==> config.mk <==
export PLATFORM = ihp-sg13g2
export DESIGN_NAME = acc_drain_requant
export DESIGN_NICKNAME = d
export VERILOG_FILES = /design/src/rtl/acc_drain_requant.sv
export SDC_FILE = /design/constraint.sdc
export NUM_CORES = 2
export LEC_CHECK = 0
export BUFFER_PORTS_ARGS = -buffer_cell sg13g2_buf_2
export CELL_PAD_IN_SITES_DETAIL_PLACEMENT = 2
export CELL_PAD_IN_SITES_GLOBAL_PLACEMENT = 2
export CORE_UTILIZATION = 40
export DETAILED_ROUTE_END_ITERATION = 10
export PLACE_DENSITY_LB_ADDON = 0.12
export SLEW_MARGIN = 25
export SYNTH_ARGS = -nofsm -noshare
export SYNTH_HDL_FRONTEND = slang
export SYNTH_SLANG_ARGS = --single-unit
==> constraint.sdc <==
create_clock -name clk -period 8.2 [get_ports clk]
set_input_delay 1.64 -clock clk [delete_from_list [all_inputs] [get_ports clk]]
set_output_delay 1.64 -clock clk [all_outputs]
set_load 0.02 [all_outputs]
==> src/rtl/acc_drain_requant.sv <==
// acc_drain_requant: snapshot a MAC row, clear it, stream requantized int8 lanes one per beat.
// Optional ReLU clamp of negative results is enabled by defining ACC_DRAIN_RELU_EN.
module acc_drain_requant #(
  parameter int N_LANES = 8,
  parameter int ACC_W   = 32,
  parameter int MULT_W  = 16,
  parameter int SHIFT_W = 5
) (
  input  logic                       clk,
  input  logic                       rst_n,
  input  logic                       tile_done,
  input  logic [N_LANES*ACC_W-1:0]   acc_in,
  input  logic [N_LANES-1:0]         sat_in,
  input  logic [MULT_W-1:0]          req_mult,
  input  logic [SHIFT_W-1:0]         req_shift,
  output logic                       mac_clr,
  output logic                       busy,
  output logic                       out_valid,
  input  logic                       out_ready,
  output logic [7:0]                 out_data,
  output logic [$clog2(N_LANES)-1:0] out_lane,
  output logic                       out_last,
  output logic                       out_sat,
  output logic                       overrun,
  input  logic                       overrun_clr
);
  localparam int LW = $clog2(N_LANES);
  localparam int PW = ACC_W + MULT_W + 1;
  localparam logic signed [PW-1:0] MAX_Q = 127;
  localparam logic signed [PW-1:0] MIN_Q = -128;
  typedef enum logic [1:0] {IDLE, CLEAR, DRAIN} state_t;
  state_t state, state_nx;
  logic signed [ACC_W-1:0] acc_snap [N_LANES];
  logic [N_LANES-1:0] sat_snap;
  logic [MULT_W-1:0] mult_snap;
  logic [SHIFT_W-1:0] shift_snap;
  logic [LW-1:0] sel;
  logic signed [PW-1:0] p, rnd, r, rq;
  logic clamp, load, accept;
  logic [7:0] q;
  always_ff @(posedge clk)
    if (!rst_n) state <= IDLE;
    else state <= state_nx;
  always_comb begin
    state_nx = state;
    case (state)
      IDLE:    if (tile_done) state_nx = CLEAR;
      CLEAR:   state_nx = DRAIN;
      DRAIN:   if (accept && out_last) state_nx = IDLE;
      default: state_nx = IDLE;
    endcase
  end
  always_comb begin
    mac_clr = state == CLEAR;
    busy = state != IDLE;
  end
  // Snapshot is deliberately left out of reset; only a fresh capture replaces it.
  always_ff @(posedge clk)
    if (rst_n && state == IDLE && tile_done) begin
      for (int i = 0; i < N_LANES; i++) acc_snap[i] <= acc_in[i*ACC_W +: ACC_W];
      sat_snap <= sat_in;
      mult_snap <= req_mult;
      shift_snap <= req_shift;
    end
  always_comb begin
    sel = state == CLEAR ? '0 : out_lane + LW'(1);
    p = PW'(acc_snap[sel]) * PW'($signed({1'b0, mult_snap}));
    rnd = shift_snap == '0 ? '0 : PW'(1) << (shift_snap - SHIFT_W'(1));
    r = (p + rnd) >>> shift_snap;
`ifdef ACC_DRAIN_RELU_EN
    rq = r[PW-1] ? '0 : r;
`else
    rq = r;
`endif
    clamp = rq > MAX_Q || rq < MIN_Q;
    q = rq > MAX_Q ? 8'h7f : rq < MIN_Q ? 8'h80 : rq[7:0];
    accept = out_valid && out_ready;
    load = state == CLEAR || (state == DRAIN && (!out_valid || out_ready) && !out_last);
  end
  always_ff @(posedge clk)
    if (!rst_n) begin
      out_valid <= 1'b0;
      out_data <= '0;
      out_lane <= '0;
      out_last <= 1'b0;
      out_sat <= 1'b0;
    end else if (load) begin
      out_valid <= 1'b1;
      out_data <= q;
      out_lane <= sel;
      out_last <= sel == LW'(N_LANES - 1);
      out_sat <= clamp | sat_snap[sel];
    end else if (accept) out_valid <= 1'b0;
  always_ff @(posedge clk)
    if (!rst_n) overrun <= 1'b0;
    else overrun <= (tile_done && state != IDLE) ? 1'b1 : overrun_clr ? 1'b0 : overrun;
endmodule

==> impl_metrics.env <==
export IMPL_synth_flop_cell="dfrbpq_1"
export IMPL_avgSynthCellArea_um2=11.7
export IMPL_final_cell_mix="nand2_1, buf_1, o21ai_1"
export IMPL_crit_top_cell="buf_1"
export IMPL_io_pins=307
export IMPL_synth_distinct_cells=38
export IMPL_clock_path_buffers=3
export IMPL_clkSinkCount=302
export IMPL_worst_path_max_delay_cell="a221oi_1"
export IMPL_holdBufCountCts=0
export IMPL_criticalPathCategory="reg2reg"
export IMPL_clk_latency_ns=0.33
export IMPL_cts_root_buf="buf_16"
export IMPL_ff2ff_setup_slack_ns=0.42
export IMPL_drv_fanout=0
export IMPL_synth_warnings=1
export IMPL_final_fill_count=16900
export IMPL_taps=0
export IMPL_hold_path_class="reg2reg"
export IMPL_post_route_period_util=0.948
export IMPL_initial_core_util=0.404
export IMPL_chipHeight_um=523
export IMPL_syn_to_final_growth_pct=3.85
export IMPL_grt_max_degree=9
export IMPL_grt_pass1_wl_mm=484
export IMPL_vias=58900
export IMPL_timing_rr_start="out_lane[1]"
export IMPL_ant_nets=0
export IMPL_dr_pass1_iters=8
export IMPL_final_util=0.420
export IMPL_slowest_delay_ns=0.29
export IMPL_dp_hpwl_mm=291
export IMPL_fmax_mhz=129
export IMPL_route_detailed_drc=0
export IMPL_cp_arrival_ns=7.96
export IMPL_clkTransAtPathRegs_ns=0.03
export IMPL_critPathLaunchType="flop"
export IMPL_tightest_slew_ns=0.909
export IMPL_ys_seq_area_frac=0.155
export IMPL_clock_skew_ns=0.0265
export IMPL_cts_tree="built"
export IMPL_slew_violations=0
export IMPL_drive_gt1_frac=0.0684
export IMPL_wl_per_cell_um=40.3
export IMPL_place_ws_ns=-0.446
export IMPL_first_iter_violations=3656
export IMPL_r2r_end="out_data[2]"
export IMPL_hold_violations=0
export IMPL_required_ns=8.39
export IMPL_ff2ff_path_depth=47
export IMPL_hold_path_depth=2
export IMPL_die_x_um=523
export IMPL_worst_setup_path_end_kind="flop"
export IMPL_slew_headroom=0.637
export IMPL_post_route_min_period_ns=7.78
export IMPL_crit_fanout=8
export IMPL_cts_buffers=48
export IMPL_setup_ws_ns=0.424
export IMPL_rows=128
export IMPL_fin_nets=8766
export IMPL_portBuffers=306
export IMPL_synth_seq_cells=302
export IMPL_wl_mm=342
export IMPL_antenna_found_initial=4
export IMPL_coreArea_um2=236000
export IMPL_diodes=0
export IMPL_via_per_inst=6.94
export IMPL_dieArea_um2=274000
export IMPL_maxCapViolations=0
export IMPL_whs_endpoint="out_data[5]"
export IMPL_htreeDepth=3
export IMPL_hp_start="out_data[5]"
export IMPL_syn_instance_count=8145
export IMPL_setup_viol=0
export IMPL_grt_pass1_vias=60100
export IMPL_synth_area_um2=95300
export IMPL_final_common_cell="nand2_1"
export IMPL_status="finished clean"
export IMPL_grt_overflow_total=0
export IMPL_gr_usage_all_layers=0.154
export IMPL_gp_congestion=0.586
-- how the worst max path moves through the flow --
stage                startpoint     endpoint  cells after the start
global route           state[1]  out_data[2]                     46
floorplan           out_lane[0]  out_data[1]                     49
global placement    out_lane[0]  out_data[1]                     37
detailed placement  out_lane[0]  out_data[1]                     37
CTS                 out_lane[0]  out_data[2]                     40
finish              out_lane[1]  out_data[2]                     47
-- per-layer routing --
layer	vias up	wire length [um]	global-route usage
Metal5	-	802	0.000768
Metal4	52	18200	0.0105
Metal3	1900	166000	0.273
Metal2	28500	157000	0.337
Metal1	28400	-	-
-- flip-flops by register name (all words and copies together) (netlist names) --
signal,cells
acc_snap,256
state,2
shift_snap,5
overrun,1
mult_snap,16
out_data,8
out_lane,3
out_sat,1
sat_snap,8
out_last,1
out_valid,1
-- layout make-up --
| type | count | area, um^2 | area share |
|---|---|---|---|
| flip-flops and latches | 302 | 14800 | 0.149 |
| tie cells | 302 | 2190 | 0.0221 |
| repair buffers | 1202 | 9990 | 0.101 |
| inverters | 184 | 1010 | 0.0102 |
| multi-input cells | 6436 | 68700 | 0.694 |
| clock inverters | 2 | 16.3 | 0.000165 |
| clock buffers | 50 | 2270 | 0.0229 |
-- stage by stage --
step	hold WS (ns)	TNS, ns	std cells	cell area [um^2]
after floorplan	0.279	0	8446	97500
after global placement	0.292	-1.64	8194	94200
after detailed placement	0.292	-3.48	8194	94200
after CTS	0.299	0	8252	96500
after global routing	0.314	-0.546	8478	99000
final	0.293	0	8478	99000
-- logic make-up after synthesis --
group | count (synthesis) | synth area share
AND/OR/NAND/NOR | 3243 | 0.300
AO/OA/AOI/OAI | 1950 | 0.211
buffers and inverters | 1406 | 0.127
XOR/XNOR | 911 | 0.139
multiplexers | 332 | 0.0678
flip-flops | 302 | 0.155
other | 1 | 0.0000761
-- critical path: cells and delay by family, from the launching register on --
kind                      cells  cell delay (ns)
AOI/OAI and AO/OA            17             2.90
and+or+nand+nor              12             1.82
buffers and inverters        14             1.75
xor gates and xnor gates      4             0.95
DFF                           1             0.25
-- synthesized netlist by cell type (all sizes together) (81+ instances only) --
library cell | n | area, um^2
dfrbpq | 302 | 14800
a221oi | 212 | 3080
xor2 | 244 | 3540
buf | 1222 | 11000
nor4 | 83 | 1010
nand4 | 134 | 1460
or2 | 159 | 1440
nand2b | 145 | 1320
and2 | 203 | 1840
nor2b | 87 | 789
or3 | 94 | 1190
mux2 | 310 | 5620
a21o | 242 | 3070
inv | 184 | 1010
nand3 | 386 | 3500
nor3 | 274 | 2520
nand2 | 848 | 6160
nor2 | 614 | 4460
a21oi | 554 | 5040
xnor2 | 667 | 9680
a22oi | 234 | 2540
and3 | 81 | 1030
o21ai | 708 | 6420
-- repair_timing --
item                                    CTS  global route
pin swaps                                 6           117
setup buffers                             6           226
endpoints found under the setup margin    8             8
gates resized for setup                   3            63
Power is not shown: default switching activity piles up to over one toggle a cycle in this logic, so the estimate is an artifact.
